[src/rtl/writeback_arbiter_pkg.sv]
// rtl/writeback_arbiter_pkg.sv - shared types for the register-file writeback arbiter
package writeback_arbiter_pkg;

    // Architectural integer registers; X0 is hard-wired zero and never written.
    typedef enum logic [4:0] {
        X0,  X1,  X2,  X3,  X4,  X5,  X6,  X7,
        X8,  X9,  X10, X11, X12, X13, X14, X15,
        X16, X17, X18, X19, X20, X21, X22, X23,
        X24, X25, X26, X27, X28, X29, X30, X31
    } register_e;

    // One register-file write port request.
    typedef struct packed {
        logic      write_enable;
        register_e rd_address;
        logic [31:0] write_data;
    } register_file_write_t;

    // Arbiter FSM: NORMAL lets the pipeline win, DRAIN forces one queued write.
    typedef enum logic [0:0] {
        WB_ARB_NORMAL,
        WB_ARB_DRAIN
    } wb_arb_state_e;

    // A long-latency result waiting for the write port.
    typedef struct packed {
        register_e   rd_address;
        logic [31:0] write_data;
    } wb_pending_t;

    localparam register_file_write_t WB_IDLE_WRITE = '{
        write_enable: 1'b0,
        rd_address:   X0,
        write_data:   32'h0
    };

    // A write only occupies the port when it is enabled and targets a real register.
    function automatic logic is_active_write(input register_file_write_t w);
        return w.write_enable && (w.rd_address != X0);
    endfunction

    function automatic register_file_write_t pending_to_write(input wb_pending_t p);
        register_file_write_t w;
        w.write_enable = 1'b1;
        w.rd_address   = p.rd_address;
        w.write_data   = p.write_data;
        return w;
    endfunction

endpackage

[src/rtl/writeback_pending_fifo.sv]
// rtl/writeback_pending_fifo.sv - circular pending queue for long-latency results
module writeback_pending_fifo
    import writeback_arbiter_pkg::*;
#(
    parameter int DEPTH = 2,
    localparam int CNT_W = $clog2(DEPTH + 1)
) (
    input  logic             clk_i,
    input  logic             rst_i,
    input  logic             push_i,
    input  wb_pending_t      push_data_i,
    input  logic             pop_i,
    output wb_pending_t      head_o,
    output logic [CNT_W-1:0] count_o,
    output logic             full_o,
    output logic             empty_o
);

    localparam int PTR_W = (DEPTH > 1) ? $clog2(DEPTH) : 1;

    logic [PTR_W-1:0] rd_ptr_q, rd_ptr_d;
    logic [PTR_W-1:0] wr_ptr_q, wr_ptr_d;
    logic [CNT_W-1:0] count_q, count_d;
    wb_pending_t      mem_q [DEPTH];
    logic             do_push;
    logic             do_pop;

    // Pointers wrap at DEPTH so non-power-of-two depths work.
    function automatic logic [PTR_W-1:0] ptr_next(input logic [PTR_W-1:0] p);
        if (p == PTR_W'(DEPTH - 1)) begin
            return '0;
        end
        return p + PTR_W'(1);
    endfunction

    assign full_o  = (count_q == CNT_W'(DEPTH));
    assign empty_o = (count_q == '0);
    assign count_o = count_q;
    assign head_o  = mem_q[rd_ptr_q];

    // Guard push/pop so the occupancy can never over- or underflow.
    always_comb begin
        do_push  = push_i && !full_o;
        do_pop   = pop_i && !empty_o;
        rd_ptr_d = do_pop  ? ptr_next(rd_ptr_q) : rd_ptr_q;
        wr_ptr_d = do_push ? ptr_next(wr_ptr_q) : wr_ptr_q;
        count_d  = count_q;
        if (do_push && !do_pop) begin
            count_d = count_q + CNT_W'(1);
        end else if (do_pop && !do_push) begin
            count_d = count_q - CNT_W'(1);
        end
    end

    // Pointer and occupancy registers; reset empties the queue.
    always_ff @(posedge clk_i or posedge rst_i) begin
        if (rst_i) begin
            rd_ptr_q <= '0;
            wr_ptr_q <= '0;
            count_q  <= '0;
        end else begin
            rd_ptr_q <= rd_ptr_d;
            wr_ptr_q <= wr_ptr_d;
            count_q  <= count_d;
        end
    end

    // Entry storage needs no reset: the count hides stale contents.
    always_ff @(posedge clk_i) begin
        if (do_push) begin
            mem_q[wr_ptr_q] <= push_data_i;
        end
    end

endmodule

[src/rtl/writeback_arbiter.sv]
// rtl/writeback_arbiter.sv - shares the register-file write port between pipeline and MDU
module writeback_arbiter
    import writeback_arbiter_pkg::*;
#(
    parameter int QUEUE_DEPTH  = 2,
    parameter int STARVE_LIMIT = 4
) (
    input  logic                 clk_i,
    input  logic                 rst_i,
    input  register_file_write_t pipe_write_i,
    output logic                 pipe_stall_o,
    input  logic                 mdu_valid_i,
    output logic                 mdu_ready_o,
    input  register_e            mdu_rd_address_i,
    input  logic [31:0]          mdu_data_i,
    output register_file_write_t write_o
);

    localparam int CNT_W    = $clog2(QUEUE_DEPTH + 1);
    localparam int STARVE_W = $clog2(STARVE_LIMIT + 1);

    wb_arb_state_e        state_q, state_d;
    logic [STARVE_W-1:0]  starve_q, starve_d;
    logic                 stall_q;

    logic                 pipe_active;
    logic                 head_denied;
    logic                 fifo_push;
    logic                 fifo_pop;
    wb_pending_t          fifo_push_data;
    wb_pending_t          fifo_head;
    logic [CNT_W-1:0]     fifo_count;
    logic                 fifo_full;
    logic                 fifo_empty;

    // Ready comes from registered occupancy only, so a same-cycle pop never raises it.
    assign mdu_ready_o = (fifo_count < CNT_W'(QUEUE_DEPTH));

    // Results for X0 are acknowledged but never stored.
    assign fifo_push                 = mdu_valid_i && !fifo_full && (mdu_rd_address_i != X0);
    assign fifo_push_data.rd_address = mdu_rd_address_i;
    assign fifo_push_data.write_data = mdu_data_i;

    assign pipe_stall_o = stall_q;

    writeback_pending_fifo #(
        .DEPTH (QUEUE_DEPTH)
    ) u_pending_fifo (
        .clk_i       (clk_i),
        .rst_i       (rst_i),
        .push_i      (fifo_push),
        .push_data_i (fifo_push_data),
        .pop_i       (fifo_pop),
        .head_o      (fifo_head),
        .count_o     (fifo_count),
        .full_o      (fifo_full),
        .empty_o     (fifo_empty)
    );

    // Port select: DRAIN forces the queue head, otherwise the pipeline has priority.
    always_comb begin
        pipe_active = is_active_write(pipe_write_i);
        fifo_pop    = 1'b0;
        head_denied = 1'b0;
        write_o     = WB_IDLE_WRITE;
        if (state_q == WB_ARB_DRAIN) begin
            if (!fifo_empty) begin
                write_o  = pending_to_write(fifo_head);
                fifo_pop = 1'b1;
            end
        end else if (pipe_active) begin
            write_o     = pipe_write_i;
            head_denied = !fifo_empty;
        end else if (!fifo_empty) begin
            write_o  = pending_to_write(fifo_head);
            fifo_pop = 1'b1;
        end
        if (rst_i) begin
            write_o.write_enable = 1'b0;
        end
    end

    // Starvation tracking: count denied cycles of the current head, drain at the limit.
    always_comb begin
        state_d  = state_q;
        starve_d = starve_q;
        if (state_q == WB_ARB_DRAIN) begin
            starve_d = '0;
            state_d  = WB_ARB_NORMAL;
        end else if (head_denied) begin
            starve_d = starve_q + STARVE_W'(1);
            if (starve_d == STARVE_W'(STARVE_LIMIT)) begin
                state_d = WB_ARB_DRAIN;
            end
        end else begin
            starve_d = '0;
        end
    end

    // FSM registers with the stall output registered alongside the state.
    always_ff @(posedge clk_i or posedge rst_i) begin
        if (rst_i) begin
            state_q  <= WB_ARB_NORMAL;
            starve_q <= '0;
            stall_q  <= 1'b0;
        end else begin
            state_q  <= state_d;
            starve_q <= starve_d;
            stall_q  <= (state_d == WB_ARB_DRAIN);
        end
    end

endmodule

[config.mk]
export PLATFORM = asap7
export DESIGN_NAME = writeback_arbiter
export DESIGN_NICKNAME = d
export VERILOG_FILES = /design/src/rtl/writeback_arbiter_pkg.sv /design/src/rtl/writeback_pending_fifo.sv /design/src/rtl/writeback_arbiter.sv
export SDC_FILE = /design/constraint.sdc
export NUM_CORES = 1
export LEC_CHECK = 0
export CAP_MARGIN = 40
export CORE_ASPECT_RATIO = 0.7
export CORE_MARGIN = 1.5
export CORE_UTILIZATION = 45
export CORNER = WC
export DETAILED_ROUTE_END_ITERATION = 6
export DONT_BUFFER_PORTS = 1
export MAX_ROUTING_LAYER = M5
export SYNTH_ARGS = -nofsm -noshare
export SYNTH_HDL_FRONTEND = slang
export SYNTH_HIERARCHICAL = 1
export SYNTH_MINIMUM_KEEP_SIZE = 0
export SYNTH_SLANG_ARGS = --single-unit
export TNS_END_PERCENT = 1
[constraint.sdc]
# times in ps, capacitances in fF
create_clock -name clk_i -period 450 [get_ports clk_i]
set_input_delay 22.5 -clock clk_i [delete_from_list [all_inputs] [get_ports clk_i]]
set_output_delay 22.5 -clock clk_i [all_outputs]
set_load 1 [all_outputs]
==> impl_results.rst, run 1 <==
.. list-table::
   :header-rows: 1

   * - Metric
     - Value
   * - Fill cells
     - 761
   * - Distinct cells, synth
     - 28
   * - Via count of the first global-routing pass
     - 4564
   * - M4 routed wirelength
     - 124 um
   * - Largest fanout on the critical path
     - 24
   * - Area of the multi-input gates
     - 33.50 sq um
   * - Fraction of registers with async set/reset
     - 9.756%
   * - 1st-pass router iterations
     - 4
   * - Diode insertion count for antenna repair
     - 0
   * - Number of port buffers
     - 0
   * - Clock skew
     - 5.413 ps
   * - Post-route fraction of the period consumed by the critical path
     - slightly below 100%
   * - Final wirelength
     - 1431 um
   * - Maximum number of pins on one net before global-route repair
     - 52
   * - Core area
     - 144.0 sq um
   * - Normalized max-slew margin
     - 39.02%
   * - Seq/Total Area, Yosys
     - 37.36%
   * - Worst hold slack
     - ~12 ps
   * - Buffer levels on the longest clock path
     - 2
   * - Kind of capture point of the worst setup path
     - output pin
   * - Std-Cell Rows
     - 37
   * - Final Hold Violating Endpoints
     - 0
   * - Hold/Removal Path Class
     - in2reg
   * - Sum of internal, switching and leakage power
     - ~1.1 mW
   * - Area growth syn-to-layout
     - 18.17%
   * - Beginning of the critical path
     - u_pending_fifo/rd_ptr_q
   * - Worst setup path class
     - reg2out
   * - TritonCTS Sinks
     - around 80
   * - Adder-cell share of the synthesized area
     - 0%
   * - DRT M2 WL
     - 607 um
   * - Area fraction in and, or, nand and nor cells after synthesis
     - 26.07%
   * - Number of flip-flops and latches in the synthesized netlist
     - 82
   * - Flip-flop and latch area
     - 24.61 sq um
   * - Average size of a mapped cell
     - 0.1236 sq um
   * - Skew-Pair Late Insertion Delay
     - 92 ps
   * - RSZ-0062 raised after global routing
     - true
   * - First-pass GRT wire length
     - 2148 um
   * - Run status
     - finished clean
   * - Register share of total power
     - between 30% and 40%
   * - Worst hold start
     - mdu_data_i[18]
   * - Yosys synthesis warning count
     - 33
   * - Placer's final routability congestion estimate
     - 0.5699
   * - Number of violations of the max-capacitance limit
     - 0
   * - Critical Path Source Type
     - flop
   * - Main combinational cell family by area after synthesis
     - simple AND/OR/NAND/NOR gates
   * - X dimension of the die
     - between 15 and 20 um
   * - Max Slew Vio Count
     - 0
   * - Area contributors post-synth
     - DFFHQNx1_ASAP7_75t_R, AO21x2_ASAP7_75t_R, NOR2x1_ASAP7_75t_R
   * - Layout net count
     - 747
   * - Total net switching power
     - 357.2 uW
   * - Internal Power
     - 729.6 uW
   * - Launch instance of the worst register-to-register path
     - u_pending_fifo/count_o[1]
   * - Die Area
     - 229.1 sq um
   * - Arrival time of the worst setup path
     - 416 ps
   * - Drt first-iter violations
     - ~120
   * - DR WL/cell
     - approximately 1.9 um
   * - DR vias/cell
     - ~6.4
   * - CTS Root Buffer Type
     - BUFx4_ASAP7_75t_R
   * - Fraction of layout instances using a drive strength above 1
     - between 50% and 60%
   * - CTS Buf Count
     - 9
   * - Residual antenna-violating net count after detailed routing
     - 0
   * - Count of vias placed by the detailed router
     - 4789
   * - Power density over the cells
     - about 14000 nW/um^2
   * - Peak clock frequency supported by timing
     - 2282 MHz
   * - Logic gate share of total power
     - 53.6%
   * - Area fraction in compound gates after synthesis
     - 23.46%
   * - CTS clock-pin slew for the worst setup and hold paths
     - 38 ps
   * - Synth top area share
     - 32.76%
   * - Cell Area, Synth
     - 65.87 sq um
   * - Required time at the endpoint of the critical path
     - between 400 and 500 ps
   * - Transition time at the pin with the least slew margin
     - 195.1 ps
   * - Starting Density
     - 45.73%
   * - Dominant synthesized flop cell
     - DFFHQNx1_ASAP7_75t_R
   * - Minimum clock period after layout
     - 438.2 ps
   * - Final core utilization
     - between 50% and 60%
   * - Peak supply drop
     - 3.954 mV
   * - CTS tree
     - done
   * - Xor-xnor portion of the synthesized cell area
     - 0.9739%
   * - Leftover overflow at the end of global routing
     - 0
   * - Number of failing setup endpoints in the final timing report
     - 0
   * - Leak pwr
     - 880.4 nW
   * - Half-perimeter wire length after placement
     - 920.7 um
   * - Vert. Die Dim
     - 13.12 um
   * - Area leader, netlist
     - DFFHQNx1_ASAP7_75t_R
   * - Total DRC errors in the routed layout
     - 0
   * - H-tree depth
     - 3
   * - M3 routed wirelength
     - ~630 um
   * - Global-route usage over all layers
     - 9.302%
   * - Top Ports
     - 118
   * - Clock share of power
     - 11.1%
   * - Net Sw Frac
     - between 30% and 40%
   * - Post-synthesis instance total
     - 533
[kinds of logic (layout without fill, tap and decap cells)]
group           Yosys count  in the layout
simple gates            195            195
other cells               2              8
compound gates          156            156
flops                    82             82
buf+inv                  94            229
xor+xnor                  4              4
[cells in the mapped netlist (all sizes together) (2+ instances only)]
master / number
AO21: 109
DFFHQN: 74
OR5: 2
AO32: 6
AND2: 40
NAND2: 39
OA211: 2
INV: 48
TIEHI: 2
NOR2: 75
OA21: 38
BUF: 46
OR2: 2
AND3: 36
XOR2: 2
XNOR2: 2
DFFASRHQN: 8
[power by group through the flow]
stage / Combinational [mW] / Sequential [mW] / Clock (mW)
global route: 0.615 / 0.390 / 0.128
detailed placement: 0.504 / 0.391 / 0
floorplan: 0.504 / 0.388 / 0
CTS: 0.559 / 0.384 / 0.123
finish: 0.583 / 0.384 / 0.121
global placement: 0.501 / 0.390 / 0
[per-stage QoR]
stage	area (sq um)	cells	setup TNS [ps]	worst slack (ps)
after floorplan	66.13	539	0	18.97
after global placement	64.01	583	0	45.91
after detailed placement	64.01	583	0	35.61
after CTS	75.10	721	0	0.07180
after global routing	77.84	748	-40.89	-6.683
final	77.84	748	0	11.75
[metal layers]
| metal | GRT usage (%) | share of wire (%) |
|---|---|---|
| M3 | 13.01 | 44 |
| M4 | 3.147 | 8.7 |
| M6 | - | 0 |
| M5 | 2.646 | 4.6 |
| M7 | - | 0 |
| M2 | 16.38 | 42 |
[registers in the layout, indices dropped and copies added (netlist names)]
signal	cells
u_pending_fifo/mem_q	74
starve_q	3
u_pending_fifo/count_o	2
pipe_stall_o	1
u_pending_fifo/rd_ptr_q	1
u_pending_fifo/wr_ptr_q	1
[worst max-delay path, cell delays in order (launching register included)]
cell and delay [ps]:
DFFASRHQNx1_ASAP7_75t_R 91, BUFx3_ASAP7_75t_R 43, BUFx4f_ASAP7_75t_R 54, NAND2x1_ASAP7_75t_R 32, OA21x2_ASAP7_75t_R 36, AND2x2_ASAP7_75t_R 29, AO21x1_ASAP7_75t_R 31
[layout by cell type, fill, tap and decap left out, drive strengths merged]
| cell | instances |
|---|---|
| BUF | 179 |
| AO21 | 109 |
| NOR2 | 75 |
| DFFHQN | 74 |
| INV | 50 |
| AND2 | 40 |
| NAND2 | 39 |
| OA21 | 38 |
| AND3 | 36 |
| DFFASRHQN | 8 |
| TIEHI | 8 |
| AO32 | 6 |
| OR5 | 2 |
| XOR2 | 2 |
| XNOR2 | 2 |
| OR2 | 2 |
| OA211 | 2 |
| AOI21 | 1 |
| OR3 | 1 |
[final timing paths]
check,endpoint,slack (ps),cells after the start
setup / recovery,write_o[7],12,6
hold / removal,u_pending_fifo/mem_q[0][18],12,4
setup reg to reg,u_pending_fifo/mem_q[0][29],19,9
hold reg to reg,pipe_stall_o,95,1
max in group asynchronous,starve_q[2],388,6
min in group asynchronous,u_pending_fifo/rd_ptr_q,19,5
[cell type report]
| class | instances | share of cell area (%) |
|---|---|---|
| clock inverter | 2 | 0.1873 |
| tap | 74 | 2.772 |
| multi-input combinational | 355 | 43.04 |
| timing repair buffer | 165 | 16.67 |
| inverter | 48 | 2.810 |
| tie | 8 | 0.4495 |
| sequential | 82 | 31.62 |
| clock buffer | 14 | 2.454 |
[repair_timing]
item | in CTS | in global routing
gates cloned | 0 | 2
pin swaps | 0 | 0
setup buffers | 0 | 1
setup endpoints to repair | 37 | 41
gates resized for setup | 8 | 22
hold endpoints to repair | 82 | 20
hold buffers | 122 | 24
Power figures use the tool's default switching activity.
==> inputs of run 2 (changes only) <==
--- a/config.mk
+++ b/config.mk
@@ -15,7 +15,5 @@
 export MAX_ROUTING_LAYER = M5
 export SYNTH_ARGS = -nofsm -noshare
 export SYNTH_HDL_FRONTEND = slang
-export SYNTH_HIERARCHICAL = 1
-export SYNTH_MINIMUM_KEEP_SIZE = 0
 export SYNTH_SLANG_ARGS = --single-unit
 export TNS_END_PERCENT = 1
==> run 2 against run 1 <==
  * Routed wire length increased by 4.3%
  * Setup slack improved by 7.0 ps
  * Synthesized area decreased by 4.6%
  * Core utilization about the same
  * Critical path depth decreased by 2
  * Global-route usage increased by 1.1 points
  * Die area decreased by 3.7%
  * Via count increased by 3.3%
  * Sequential power decreased by 5.7%
  * Highest routed layer unchanged
  * Combinational power decreased by 22%
  * Critical endpoint is now write_o[23]
  * Flip-flop and latch count unchanged
  * Clock power about the same
==> impl_results.rst, run 2 <==
.. list-table::
   :header-rows: 1

   * - Metric
     - Value
   * - 1st-pass router iterations
     - 4 (unchanged)
   * - Total net switching power
     - 319.5 uW (-11%)
   * - Seq/Total Area, Yosys
     - 39.16% (+1.8 points)
   * - Die Area
     - 220.7 sq um (-3.7%)
   * - Leftover overflow at the end of global routing
     - 0 (unchanged)
   * - Area contributors post-synth
     - DFFHQNx1_ASAP7_75t_R, AO21x1_ASAP7_75t_R, AND3x1_ASAP7_75t_R
   * - Core area
     - 137.0 sq um (-4.9%)
   * - Total DRC errors in the routed layout
     - 0 (unchanged)
   * - Logic gate share of total power
     - 48.6% (-5.0 points)
   * - Reg-to-reg setup timing slack
     - 42 ps (+23 ps)
   * - Final core utilization
     - 54.00% (about the same)
   * - Number of flip-flops and latches in the synthesized netlist
     - 82 (unchanged)
   * - Post-route fraction of the period consumed by the critical path
     - 95.83% (-1.6 points)
   * - X dimension of the die
     - 17.12 um (-1.9%)
   * - Worst path setup slack after routing
     - 18.75 ps (+6.999 ps)
   * - Largest fanout on the critical path
     - 22 (-8.3%)
   * - Launch instance of the worst register-to-register path
     - u_pending_fifo.count_o[1]
   * - Vert. Die Dim
     - 12.89 um (-1.8%)
   * - Internal Power
     - 615.3 uW (-16%)
   * - Residual antenna-violating net count after detailed routing
     - 0 (unchanged)
   * - Commonest non-fill, non-tap cell in the layout
     - BUFx2_ASAP7_75t_R
   * - Beginning of the critical path
     - u_pending_fifo.rd_ptr_q
   * - CTS Root Buffer Type
     - BUFx4_ASAP7_75t_R
   * - CTS clock-pin slew for the worst setup and hold paths
     - 39 ps (about the same)
   * - Area leader, netlist
     - DFFHQNx1_ASAP7_75t_R
   * - Ranking of synthesized cells by instance count
     - AO21x1_ASAP7_75t_R, DFFHQNx1_ASAP7_75t_R, AND3x1_ASAP7_75t_R, INVx1_ASAP7_75t_R, NAND2x1_ASAP7_75t_R
   * - Net Sw Frac
     - 34.15% (+1.3 points)
   * - Half-perimeter wire length after placement
     - 954.8 um (+3.7%)
   * - Commonest non-fill, non-tap cells in the layout
     - BUFx2_ASAP7_75t_R, AO21x1_ASAP7_75t_R, DFFHQNx1_ASAP7_75t_R
   * - Dominant synthesized flop cell
     - DFFHQNx1_ASAP7_75t_R
   * - First-pass GRT wire length
     - 2302 um (+7.2%)
   * - Maximum number of pins on one net before global-route repair
     - 54 (+3.8%)
   * - Global-route usage over all layers
     - 10.38% (+1.1 points)
   * - R2R cell count
     - 5 (-4)
   * - Register share of total power
     - 38.7% (+3.4 points)
   * - Clock skew
     - 6.018 ps (+0.6055 ps)
   * - Fill cells
     - 768 (+0.92%)
   * - Average size of a mapped cell
     - 0.1254 sq um (+1.5%)
   * - Leak pwr
     - 800.2 nW (-9.1%)
   * - Cell with the most instances after synthesis
     - AO21x1_ASAP7_75t_R
   * - Sum of internal, switching and leakage power
     - 935.6 uW (-14%)
   * - Number of port buffers
     - 0 (unchanged)
   * - Skew-Pair Late Insertion Delay
     - 93 ps (about the same)
   * - Post-Place Setup Slack
     - 72.58 ps (+36.98 ps)
   * - Worst setup path class
     - reg2out
   * - Fraction of layout instances using a drive strength above 1
     - 38.67% (-12 points)
   * - Sum of negative setup slack
     - 0 ps (unchanged)
   * - Drt first-iter violations
     - 153 (+32%)
   * - Peak clock frequency supported by timing
     - 2319 MHz (+1.6%)
   * - DR vias/cell
     - 7.170 (+12%)
   * - Normalized max-slew margin
     - 52.38% (+13 points)
   * - Max Slew Vio Count
     - 0 (unchanged)
   * - CTS tree
     - done
   * - Std-Cell Rows
     - 36 (-2.7%)
   * - Clock share of power
     - 12.7% (+1.6 points)
   * - Post-synthesis instance total
     - 501 (-6.0%)
   * - Yosys synthesis warning count
     - 1 (-97%)
   * - Final instance area
     - 73.98 sq um (-5.0%)
   * - Diode insertion count for antenna repair
     - 0 (unchanged)
   * - Cell Area, Synth
     - 62.84 sq um (-4.6%)
   * - Fraction of registers with async set/reset
     - 9.756% (unchanged)
   * - TritonCTS Sinks
     - 82 (unchanged)
   * - H-tree depth
     - 3 (unchanged)
   * - Required time at the endpoint of the critical path
     - 428 ps (about the same)
   * - Number of failing setup endpoints in the final timing report
     - 0 (unchanged)
   * - Number of violations of the max-capacitance limit
     - 0 (unchanged)
   * - Layout net count
     - 691 (-7.5%)
   * - RSZ-0062 raised after global routing
     - true
   * - Number of flip-flops in the largest register
     - 74 (unchanged)
   * - Critical Path Source Type
     - flop
   * - Count of vias placed by the detailed router
     - 4947 (+3.3%)
   * - Synth top area share
     - 34.34% (+1.6 points)
   * - Kind of capture point of the worst setup path
     - output pin
   * - Top reg by flops
     - u_pending_fifo.mem_q
   * - Placer's final routability congestion estimate
     - 0.5872 (+3.0%)
   * - Distinct cells, synth
     - 27 (-3.6%)
   * - Hold/Removal Path Class
     - in2reg
   * - Final wirelength
     - 1493 um (+4.3%)
   * - Arrival time of the worst setup path
     - 409 ps (-7 ps)
   * - Worst hold path depth
     - 4 (unchanged)
   * - Worst hold start
     - mdu_data_i[2]
   * - Power density over the cells
     - 12650 nW/um^2 (-9.5%)
   * - Transition time at the pin with the least slew margin
     - 152.4 ps (-42.74 ps)
   * - Area growth syn-to-layout
     - 17.73%
   * - Top Ports
     - 118 (unchanged)
   * - Minimum clock period after layout
     - 431.2 ps (-6.999 ps)
   * - DR WL/cell
     - 2.164 um (+13%)
   * - Via count of the first global-routing pass
     - 4720 (+3.4%)
   * - Final Hold Violating Endpoints
     - 0 (unchanged)
   * - CTS Buf Count
     - 9 (unchanged)
   * - Total cell area at the placement stage
     - 62.24 sq um (-2.8%)
   * - Buffer levels on the longest clock path
     - 2 (unchanged)
   * - Starting Density
     - 45.87% (+0.14 points)
   * - Run status
     - finished clean
   * - Peak supply drop
     - 3.177 mV (-20%)
[run 2: path summary, 6_finish.rpt]
| kind | end |
|---|---|
| setup / recovery | write_o[23] |
| hold / removal | u_pending_fifo.mem_q[1][2] |
| setup reg to reg | u_pending_fifo.mem_q[0][17] |
| hold reg to reg | u_pending_fifo.mem_q[1][7] |
| max in group asynchronous | u_pending_fifo.rd_ptr_q |
| min in group asynchronous | starve_q[2] |
[run 2: final cells by class]
type                       count  area [sq um]  area share, %
clock buffer                  13         1.750          2.365
clock inverter                 3        0.2187         0.2956
inverter                      42         1.852          2.503
multi-input combinational    326         31.80          42.98
sequential                    82         24.61          33.27
tap                           72         2.100          2.838
tie                            8        0.3499         0.4730
timing repair buffer         144         11.30          15.27
[run 2: timing repair]
action	4_1_cts	5_1_grt
hold buffers	113	13
setup endpoints to repair	31	38
gates cloned	0	2
pin swaps	0	1
setup buffers	0	1
endpoints found under the hold margin	84	16
resized for setup	3	10
[run 2: power groups by stage]
stage               registers (mW)  clock network, mW  logic, mW
CTS                          0.362              0.120      0.449
global route                 0.367              0.125      0.481
global placement             0.369                  0      0.390
detailed placement           0.370                  0      0.394
finish                       0.362              0.118      0.455
floorplan                    0.367                  0      0.368
[run 2: per-stage QoR]
| stage | hold slack [ps] | cells |
|---|---|---|
| floorplan | 22.99 | 508 |
| global placement | 32.31 | 545 |
| detailed placement | 33.26 | 545 |
| CTS | -26.10 | 674 |
| global route | 0.1692 | 690 |
| finish | 4.538 | 690 |
[run 2: cell families after synthesis]
group / Yosys count / share of synthesized area, %
DFF: 82 / 39.16
buffers and inverters: 93 / 10.49
other: 1 / 0.06961
xor gates and xnor gates: 4 / 1.044
and+or+nand+nor: 130 / 18.42
AOI/OAI and AO/OA: 191 / 30.81
[run 2: per-layer routing]
metal | global-route usage [%] | vias up | wire length (um)
M6 | - | 0 | 0
M3 | 15.43 | 310 | 671
M1 | - | 1945 | -
M7 | - | - | 0
M5 | 2.790 | 0 | 81
M2 | 18.12 | 2615 | 604
M4 | 2.581 | 77 | 135
[run 2: critical path, cell delays in order, from the launching register on]
cell,delay (ps)
DFFASRHQNx1_ASAP7_75t_R,94
BUFx2_ASAP7_75t_R,91
NAND2x1_ASAP7_75t_R,24
OA211x2_ASAP7_75t_R,64
AO21x1_ASAP7_75t_R,37
